### src/rtl/fifo_uart_tx_pkg.sv
// Shared UART definitions: FSM encoding, frame constants and baud arithmetic.
// The future UART RX imports this package as well.
package fifo_uart_tx_pkg;

   typedef enum logic [1:0] {
      IDLE  = 2'd0,
      START = 2'd1,
      DATA  = 2'd2,
      STOP  = 2'd3
   } tx_state_e;

   localparam int DATA_BITS = 8;
   localparam int STOP_BITS = 1;

   // Clocks per bit; integer division, so the real baud rate is slightly fast
   // when CLK_FREQ is not an exact multiple of BAUD_RATE.
   function automatic int calc_baud_div(input int clk_freq, input int baud_rate);
      return clk_freq / baud_rate;
   endfunction

   // Width of a counter spanning 0..baud_div-1 (never narrower than one bit).
   function automatic int calc_cnt_width(input int baud_div);
      return (baud_div > 1) ? $clog2(baud_div) : 1;
   endfunction

endpackage

### src/rtl/baud_tick_gen.sv
// Bit-period counter: counts 0..BAUD_DIV-1 while enabled and flags the last
// cycle of each bit period. Shared by the UART TX and the future RX.
module baud_tick_gen
   import fifo_uart_tx_pkg::*;
#(
   parameter int BAUD_DIV = 2   // clocks per bit, must be >= 2
) (
   input  logic clk,
   input  logic rst,
   input  logic clear,
   input  logic enable,
   output logic tick
);

   localparam int             CNT_W    = calc_cnt_width(BAUD_DIV);
   localparam logic [CNT_W-1:0] CNT_LAST = CNT_W'(BAUD_DIV - 1);

   logic [CNT_W-1:0] cnt_q;
   logic [CNT_W-1:0] cnt_d;

   // Next count: clear wins, otherwise advance and wrap at the bit boundary.
   always_comb begin
      // NOTE: every signal driven here gets a default first so no latch is inferred.
      cnt_d = cnt_q;
      tick  = enable && (cnt_q == CNT_LAST);
      if (clear) begin
         cnt_d = '0;
      end else if (enable) begin
         cnt_d = tick ? '0 : cnt_q + CNT_W'(1);
      end
   end

   // Counter register with synchronous reset.
   always_ff @(posedge clk) begin
      // NOTE: sequential state uses non-blocking assignments so every flop samples pre-edge values.
      if (rst) begin
         cnt_q <= '0;
      end else begin
         cnt_q <= cnt_d;
      end
   end

endmodule

### src/rtl/fifo_uart_tx.sv
// FIFO-fed UART 8N1 transmitter. Pops the show-ahead FIFO head whenever the
// line is idle or a stop bit is ending, so frames run back-to-back with no gap.
module fifo_uart_tx
   import fifo_uart_tx_pkg::*;
#(
   parameter int CLK_FREQ  = 100_000_000,
   parameter int BAUD_RATE = 9600
) (
   input  logic       clk,
   input  logic       rst,
   input  logic       fifo_empty,
   input  logic [7:0] fifo_rdata,
   output logic       fifo_pop,
   output logic       tx,
   output logic       tx_busy,
   output logic       tx_done
);

   localparam int       BAUD_DIV  = calc_baud_div(CLK_FREQ, BAUD_RATE);
   localparam logic [2:0] LAST_DATA = 3'(DATA_BITS - 1);
   localparam logic [2:0] LAST_STOP = 3'(STOP_BITS - 1);

   tx_state_e  state_q, state_d;
   logic [7:0] shift_q, shift_d;
   logic [2:0] bit_idx_q, bit_idx_d;
   logic       tx_q, tx_d;
   logic       bit_tick;
   logic       last_stop;
   logic       cnt_clear;
   logic       cnt_en;

   // Counter restarts on every pop so bit timing aligns with the frame load,
   // and sits at zero while the line is idle.
   assign cnt_en    = (state_q != IDLE);
   assign cnt_clear = fifo_pop || (state_q == IDLE);

   baud_tick_gen #(
      .BAUD_DIV (BAUD_DIV)
   ) u_baud_tick_gen (
      .clk    (clk),
      .rst    (rst),
      .clear  (cnt_clear),
      .enable (cnt_en),
      .tick   (bit_tick)
   );

   // FSM next state, pop/done strobes, shift register and next tx level.
   always_comb begin
      state_d   = state_q;
      shift_d   = shift_q;
      bit_idx_d = bit_idx_q;

      last_stop = (state_q == STOP) && bit_tick && (bit_idx_q == LAST_STOP);
      fifo_pop  = ((state_q == IDLE) || last_stop) && !fifo_empty && !rst;
      tx_done   = last_stop && !rst;

      case (state_q)
         IDLE: begin
            if (fifo_pop) state_d = START;
         end
         START: begin
            if (bit_tick) state_d = DATA;
         end
         DATA: begin
            if (bit_tick) begin
               shift_d = {1'b0, shift_q[7:1]};
               if (bit_idx_q == LAST_DATA) begin
                  bit_idx_d = '0;
                  state_d   = STOP;
               end else begin
                  bit_idx_d = bit_idx_q + 3'd1;
               end
            end
         end
         STOP: begin
            if (bit_tick) begin
               if (bit_idx_q == LAST_STOP) begin
                  bit_idx_d = '0;
                  state_d   = fifo_pop ? START : IDLE;
               end else begin
                  bit_idx_d = bit_idx_q + 3'd1;
               end
            end
         end
         default: state_d = IDLE;
      endcase

      // The head byte is captured on the pop edge; later rdata changes are ignored.
      if (fifo_pop) shift_d = fifo_rdata;

      // tx is registered from the next state so the line lines up with it.
      case (state_d)
         START:   tx_d = 1'b0;
         DATA:    tx_d = shift_d[0];
         default: tx_d = 1'b1;
      endcase
   end

   // State, shift register, bit index and line register.
   always_ff @(posedge clk) begin
      if (rst) begin
         state_q   <= IDLE;
         // NOTE: the shift register is plain flops, not a memory, so it is reset with the rest of the datapath.
         shift_q   <= '0;
         bit_idx_q <= '0;
         tx_q      <= 1'b1;
      end else begin
         state_q   <= state_d;
         shift_q   <= shift_d;
         bit_idx_q <= bit_idx_d;
         tx_q      <= tx_d;
      end
   end

   assign tx      = tx_q;
   assign tx_busy = (state_q != IDLE);

endmodule

### config.mk
export PLATFORM = ihp-sg13g2
export DESIGN_NAME = fifo_uart_tx
export DESIGN_NICKNAME = d
export VERILOG_FILES = /design/src/rtl/fifo_uart_tx_pkg.sv /design/src/rtl/baud_tick_gen.sv /design/src/rtl/fifo_uart_tx.sv
export SDC_FILE = /design/constraint.sdc
export NUM_CORES = 1
export LEC_CHECK = 0
export BUFFER_PORTS_ARGS = -buffer_cell sg13g2_buf_4
export CAP_MARGIN = 10
export CORE_MARGIN = 20
export CORE_UTILIZATION = 58
export CTS_CLUSTER_DIAMETER = 50
export DETAILED_ROUTE_END_ITERATION = 6
export MAX_ROUTING_LAYER = Metal4
export PLACE_DENSITY = 0.79
export REMOVE_ABC_BUFFERS = 1
export SYNTH_ARGS = -nofsm -noshare
export SYNTH_HDL_FRONTEND = slang
export SYNTH_HIERARCHICAL = 1
export SYNTH_SLANG_ARGS = --single-unit
### constraint.sdc
create_clock -name clk -period 2.3 [get_ports clk]
set_input_delay 0.46 -clock clk [delete_from_list [all_inputs] [get_ports clk]]
set_output_delay 0.46 -clock clk [all_outputs]
set_load 0.03 [all_outputs]
* Word-level counts from Yosys, hierarchy flattened *
Cells that the tools add are included.

storage, ports and cells
  bits of input ports = 11
  logic and storage cells = 54
  register bits = 28
  output and inout port bits = 4

operators by class
  add/sub/neg operators = 2
  equal/unequal tests = 9
  mux-type cells = 18
  reduce and logical (&&, ||, !) cells = 19

operator list
  operator               count
  $mux 8                 3
  $add 14x1->14 const B  1
  $eq 14x14->1 const B   1
  $mux 14                1
  $mux 2                 6
  $mux 3                 4
  $pmux 2 s4             1
  $reduce_bool 2->1      4
  $eq 2x2->1 const B     3
  $logic_and 1x1->1      6
  $pmux 3 s2             1
  $eq 2x1->1 const B     2
  $ne 2x2->1 const B     2
  $add 3x1->3 const B    1
  $eq 3x3->1 const B     1
  $logic_not 3->1        1
  $reduce_and 3->1       1
  $logic_not 1->1        2
  $logic_not 2->1        1
  $logic_or 1x1->1       2
  $pmux 1 s2             1
  $reduce_and 2->1       1
  $reduce_or 2->1        1
  $mux 1                 1

* Logic depth before layout (Yosys ltp) *
Gate-level depths: netlist (run 1).

  depth after elaboration = 13
  depth in mapped cells = 12
  depth with buffers taken out = 11

* By module *
The synthesis (run 1) kept the hierarchy.

by module, submodules not included
  module         instances  area each (µm²)  cells each  sequential area each (µm²)
  fifo_uart_tx   1          1391.4           85          685.8
  baud_tick_gen  1          1306.4           75          685.8

* Worst setup path before layout (run 1) *
OpenSTA, ideal clock, no wires.

  path type = reg2out
  start = register state_q[0]
  end = output port fifo_pop
  arrival = 1517 ps
  path slack = 323 ps
  stages on the path, launching flop included = 10
  path buffers = 1
  data required time = 1840 ps
  cell sequence = dfrbpq_1 or2_2 and4_1 nand4_1 nor2_1 nand2_2 or4_1 a21o_1 buf_8 inv_8

on the way
  longest elaborated chain between the ends = 7
  elaborated cells on any way between the ends = 9
  classes of those cells = eq/ne: 1; reduce/logical: 8

ends and longest elaborated chain
  what                            RTL line             source
  from (decl)                     fifo_uart_tx.sv:23   tx_state_e state_q, state_d;
  from (signal assigned)          fifo_uart_tx.sv:108  state_q <= state_d;
  $reduce_bool 2->1               -
  net tx_busy                     fifo_uart_tx.sv:15   output logic tx_busy,
  $logic_and 1x1->1               baud_tick_gen.sv:25  tick = enable && (cnt_q == CNT_LAST);
  net bit_tick                    fifo_uart_tx.sv:27   logic bit_tick;
  $logic_and 1x1->1 (2 in a row)  fifo_uart_tx.sv:53   last_stop = (state_q == STOP) && bit_tick && (bit_idx_q == LAST_STOP);
  $logic_or 1x1->1                fifo_uart_tx.sv:54   fifo_pop = ((state_q == IDLE) || last_stop) && !fifo_empty && !rst;
  $logic_and 1x1->1 (2 in a row)  fifo_uart_tx.sv:54
  to (decl)                       fifo_uart_tx.sv:13   output logic fifo_pop,

The timed path passes the listed nets, and every way through them passes these cells.

* Final worst setup path (run 1) *
  start = register state_q[1]
  end = output port fifo_pop

on the way
  longest elaborated chain between the ends = 7
  elaborated cells on any way between the ends = 9
  classes of those cells = eq/ne: 1; reduce/logical: 8

ends and longest elaborated chain
  what                            RTL line             source
  $reduce_bool 2->1               fifo_uart_tx.sv:34   assign cnt_en = (state_q != IDLE);
  $logic_and 1x1->1               baud_tick_gen.sv:25
  net bit_tick                    fifo_uart_tx.sv:27
  $logic_and 1x1->1 (2 in a row)  fifo_uart_tx.sv:53
  $logic_or 1x1->1                fifo_uart_tx.sv:54
  $logic_and 1x1->1 (2 in a row)  fifo_uart_tx.sv:54

The timed path passes the listed nets, and every way through them passes these cells.

==> metrics.csv, run 1 <==
metric;value;unit
status;finished clean;
p_seq_frac;0.773;
fmax;0.4604;GHz
switching_share;0.1528;
nWellTaps;0;
synth.area.top_cells;dfrbpq_1 51%, nor2_1 7.0%, xor2_1 5.9%;
clock_skew;0.002431;ns
ys.flop_type;dfrbpq_1;
postRouteWirelength;4.246;mm
rows;17;
ys_types;32;
wl_metal3;1.657;mm
dp.cells;201;
worstHoldPathCells;2;
firstDrtPassIters;4;
setup_viol;0;
start_util;0.6204;
die_h;108.2;µm
stdcell_count;211;
syn-cell-area;2698;µm²
grt_pass1_wl;6.832;mm
hold_viol;0;
crit_required;1.84;ns
fin_setup_tns;0;ns
clk_latency;0.21;ns
antenna_found_initial;0;
cts_sinks;28;
total_power;0.8577;mW
startpoint_type;register;
syn_to_final_growth;17.42;%
grt_max_degree;9;
worst-slew-pin-transition;0.2812;ns
worst_r2r_path_depth;10;
drc;0;
rr_endpoint;tx;
crit_type;reg -> out;
leakage;89.46;nW
die_area;11710;µm²
hold_end;shift_q[4];
cellPowerDensity;270.7;nW/µm²
wl_metal2;2.500;mm
drv_fanout;0;
htree_levels;2;
initialDrtViolationCount;100;
cts_tree;done;
antenna_left;0;
ys_seq_area_frac;0.5084;
grt_use_total;0.07236;
synthCells;160;
dr_total_vias;1186;
routedWlPerCell;20.12;µm
ys_seq_elements;28;
numPortBuffers;14;
maxCapViolations;0;
max_slew_margin;0.8878;
end_kind;primary output;
dp_worst_setup_slack;0.2313;ns
path_max_fanout;8;
dr_wl_metal4;88;µm
layout-drive-gt1-share;0.1327;
intPower;0.7265;mW
hold_path.startpoint;shift_q[4];
layout_setup_ws;0.1281;ns
r2r_slack;0.44;ns
synth_most_common_cell;dfrbpq_1;
p_sw;0.1311;mW
yosysTopAreaCellShare;0.5084;
clockRootBuffer;buf_2;
first_global_vias;1163;
arrival;1.71;ns
cts_made_buffers;5;
clk_pin_slew;0.08;ns
slew_violations;0;
nNetsFinal;224;
die_w;108.2;µm
overflow;0;
pwr-share-comb;0.061;
rr_startpoint;state_q[1];
fillerInstances;197;
vias_per_cell;5.621;
finish.utilization;0.7284;
yosysTopAreaCell;dfrbpq_1;
ios;15;
place.gp.congestion;0.6106;
core;4349;µm²
clk_path_buf_depth;2;
holdCritPathClass;reg -> reg;
diodes;0;
synthTopCellsByCount;28 x dfrbpq_1, 26 x nor2_1, 11 x a21oi_1, 11 x nand3_1, 11 x xor2_1;
post-route-min-period;2.172;ns
clkPwrFrac;0.166;
avgSynthCellArea;16.86;µm²
ys_warn_count;4;
dp_hpwl;3.137;mm
max-vdd-ir-drop;2.530;mV
fin_crit_sh;0.9443;
==> through the flow <==
step / cell area [µm²] / hold slack, ns
floorplan: 2823 / 0.2759
global placement: 3077 / 0.2927
detailed placement: 3077 / 0.3018
CTS: 3124 / 0.3229
global route: 3168 / 0.3374
finish: 3168 / 0.3186
==> worst max-delay path, cell delays in order, from the launching register on <==
cell,delay (ns)
dfrbpq_2,0.23
or2_2,0.13
and4_2,0.22
nand4_1,0.16
nor2_2,0.11
nand2_2,0.09
or4_1,0.22
a21o_2,0.20
inv_8,0.04
buf_4,0.11
==> final cells by class <==
cell class	count	area, µm²	area share
clock buffers	5	45.36	0.01432
flip-flops and latches	28	1374	0.4336
inverters	4	34.47	0.01088
repair buffers	26	290.3	0.09164
multi-input cells	120	1221	0.3855
tie cells	28	203.2	0.06415
==> sequential cells by signal, summed over array words and instances (netlist names) <==
register	cells
u_baud_tick_gen/cnt_q	14
tx	1
state_q	2
bit_idx_q	3
shift_q	8
==> routing by layer <==
layer,track usage,part of all wire
Metal5,-,0
Metal4,0,0.021
Metal3,0.07618,0.39
Metal2,0.1396,0.59
==> cell usage in the layout, fill, tap and decap left out, types with 6 or more instances in the layout <==
master	netlist	layout
nand3_1	11	11
dfrbpq_1	28	27
buf_1	3	12
a22oi_1	6	6
nand4_1	7	7
buf_4	0	14
a21oi_1	11	11
nand2_1	7	7
nor2_1	26	25
tiehi	2	28
xor2_1	11	11
==> what timing repair did <==
item,4_1_cts,5_1_grt
endpoints found under the setup margin,1,2
hold buffers,0,0
gates cloned,0,0
pin swaps,0,3
setup buffers,0,5
resized for setup,1,3
==> worst max-delay path by stage <==
stage	startpoint	endpoint	slack (ns)	depth (start not counted)
5_1_grt	state_q[1]	fifo_pop	-0.02	9
4_1_cts	state_q[1]	fifo_pop	0.02	9
2_1_floorplan	state_q[0]	fifo_pop	0.15	8
3_3_place_gp	state_q[1]	fifo_pop	0.29	9
6_report	state_q[1]	fifo_pop	0.13	9
3_5_place_dp	state_q[1]	fifo_pop	0.23	9
==> power groups by stage <==
stage | Clock, mW | Sequential (mW) | Combinational (mW)
after floorplan | 0 | 0.679 | 0.0264
after global placement | 0 | 0.677 | 0.0499
after detailed placement | 0 | 0.678 | 0.0509
after CTS | 0.143 | 0.663 | 0.0511
after global routing | 0.161 | 0.661 | 0.0575
final | 0.143 | 0.663 | 0.0522
==> logic make-up (layout without fill, tap and decap cells) <==
group           after synthesis  after routing  share of synthesized area
buf+inv                      10             35                    0.03632
simple gates                 80             80                     0.2724
compound gates               24             24                    0.09138
flops                        28             28                     0.5084
xor+xnor                     16             16                    0.08609
other cells                   2             28                   0.005380
(Power assumes the default switching activity.)
==> run 2, diff against run 1 <==
--- a/constraint.sdc
+++ b/constraint.sdc
@@ -3,2 +3,2 @@
 set_output_delay 0.46 -clock clk [all_outputs]
-set_load 0.03 [all_outputs]
+set_load 0.1 [all_outputs]
==> metrics.csv, run 2 (same netlist as run 1, synthesis figures left out) <==
metric;value;unit;change
antenna_found_initial;0;;unchanged
whs;0.3239;ns;+0.005220 ns
nNetsFinal;223;;-0.45%
drc;0;;unchanged
grt_use_total;0.07441;;+0.002054
drv_fanout;0;;unchanged
status;finished clean;;
top_regs;u_baud_tick_gen/cnt_q x14, shift_q x8, bit_idx_q x3;;
max_slew_margin;0.8965;;+0.008616
rr_startpoint;state_q[1];;
crit_type;reg -> out;;
first_global_vias;1225;;+5.3%
layout_common_cells;28 x tiehi, 27 x dfrbpq_1, 25 x nor2_1;;
worstHoldPathCells;2;;unchanged
wl_metal2;2.612;mm;+4.5%
r2r_slack;0.43;ns;about the same
die_area;11710;µm²;unchanged
place.gp.congestion;0.6013;;-1.5%
startpoint_type;register;;
layout_setup_ws;0.1226;ns;-0.005545 ns
layout_commonest_cell;tiehi;;
initialDrtViolationCount;106;;+6.0%
vias_per_cell;5.819;;+3.5%
core;4349;µm²;unchanged
cellPowerDensity;273.9;nW/µm²;+1.2%
diodes;0;;unchanged
worst-slew-pin-transition;0.2596;ns;-0.02161 ns
start_util;0.6204;;unchanged
finalInstanceArea;3170;µm²;about the same
slew_violations;0;;unchanged
clk_path_buf_depth;2;;unchanged
die_w;108.2;µm;unchanged
wl_metal3;1.662;mm;+0.30%
nWellTaps;0;;unchanged
fmax;0.4593;GHz;-0.25%
max-vdd-ir-drop;1.803;mV;-29%
grt_max_degree;9;;unchanged
arrival;1.72;ns;about the same
post-route-min-period;2.177;ns;+0.005545 ns
dr_total_vias;1222;;+3.0%
dr_wl_metal4;94;µm;+6.8%
hold_path.startpoint;shift_q[4];;
clk_latency;0.22;ns;about the same
clockRootBuffer;buf_2;;
clock_skew;0.002997;ns;+0.0005659 ns
grt_pass1_wl;7.106;mm;+4.0%
cts_hold_buf;0;;unchanged
cts_sinks;28;;unchanged
clk_pin_slew;0.08;ns;about the same
htree_levels;2;;unchanged
path_max_fanout;8;;unchanged
hold_viol;0;;unchanged
postRouteWirelength;4.369;mm;+2.9%
syn_to_final_growth;17.48;%;about the same
layout-drive-gt1-share;0.1333;;+0.0006319
routedWlPerCell;20.80;µm;+3.4%
firstDrtPassIters;4;;unchanged
maxCapViolations;0;;unchanged
ios;15;;unchanged
hold_end;shift_q[4];;
rr_endpoint;tx;;
largest_register_ffs;14;;unchanged
setup_viol;0;;unchanged
holdCritPathClass;reg -> reg;;
fin_crit_sh;0.9467;;+0.002411
die_h;108.2;µm;unchanged
cts_made_buffers;5;;unchanged
dp_worst_setup_slack;0.1739;ns;-0.05744 ns
worst_r2r_path_depth;10;;unchanged
rows;17;;unchanged
top_register;u_baud_tick_gen/cnt_q;;
end_kind;primary output;;
placed_area;3077;µm²;unchanged
numPortBuffers;14;;unchanged
dp_hpwl;3.234;mm;+3.1%
cts_tree;done;;
leakage;86.59;nW;-3.2%
crit_required;1.84;ns;about the same
overflow;0;;unchanged
antenna_left;0;;unchanged
[run 2: how the worst max path moves through the flow]
stage,endpoint,cells after the start,from
after floorplan,tx_done,7,state_q[0]
after global placement,fifo_pop,9,state_q[1]
after detailed placement,fifo_pop,9,state_q[1]
after CTS,fifo_pop,9,state_q[1]
after global routing,fifo_pop,9,state_q[1]
final,fifo_pop,9,state_q[1]
[run 2: worst max-delay path, stage by stage, from the launching register on]
cell and delay (ns):
dfrbpq_2 0.22, or2_2 0.12, and4_2 0.21, nand4_1 0.16, nor2_2 0.10, nand2_2 0.11, or4_1 0.23, a21o_2 0.20
inv_8 0.04, buf_8 0.10
[run 2: per-layer routing]
metal | part of all wire | vias to the layer above | track usage
Metal5 | 0 | - | -
Metal3 | 0.38 | 23 | 0.07079
Metal2 | 0.60 | 551 | 0.1537
Metal4 | 0.022 | 0 | 0
Metal1 | - | 648 | -
[run 2: final cells by class]
| cell class | count | area (µm²) |
|---|---|---|
| timing repair buffer | 25 | 292.1 |
| tie | 28 | 203.2 |
| fill | 213 | 1179 |
| sequential | 28 | 1374 |
| inverter | 4 | 34.47 |
| clock buffer | 5 | 45.36 |
| multi-input combinational | 120 | 1221 |
[run 2: what timing repair did]
item                       CTS  global route
setup buffers                0             4
resized for setup            4             1
pin swaps                    1             2
setup endpoints to repair    1             2
[run 2: power breakdown]
group / switching (mW) / internal [mW]
combinational: 0.0380 / 0.0238
sequential: 0.00274 / 0.660
clock: 0.0998 / 0.0439
[run 2: per-stage QoR]
step	total power, mW	util	TNS [ns]	std cells
final	0.8683	0.7288	0	210
after global routing	0.8922	0.7288	-0.04620	210
after global placement	0.7356	0.7076	0	201
after floorplan	0.7134	-	-0.3334	180
after CTS	0.8684	0.7213	0	206
after detailed placement	0.7372	0.7076	0	201
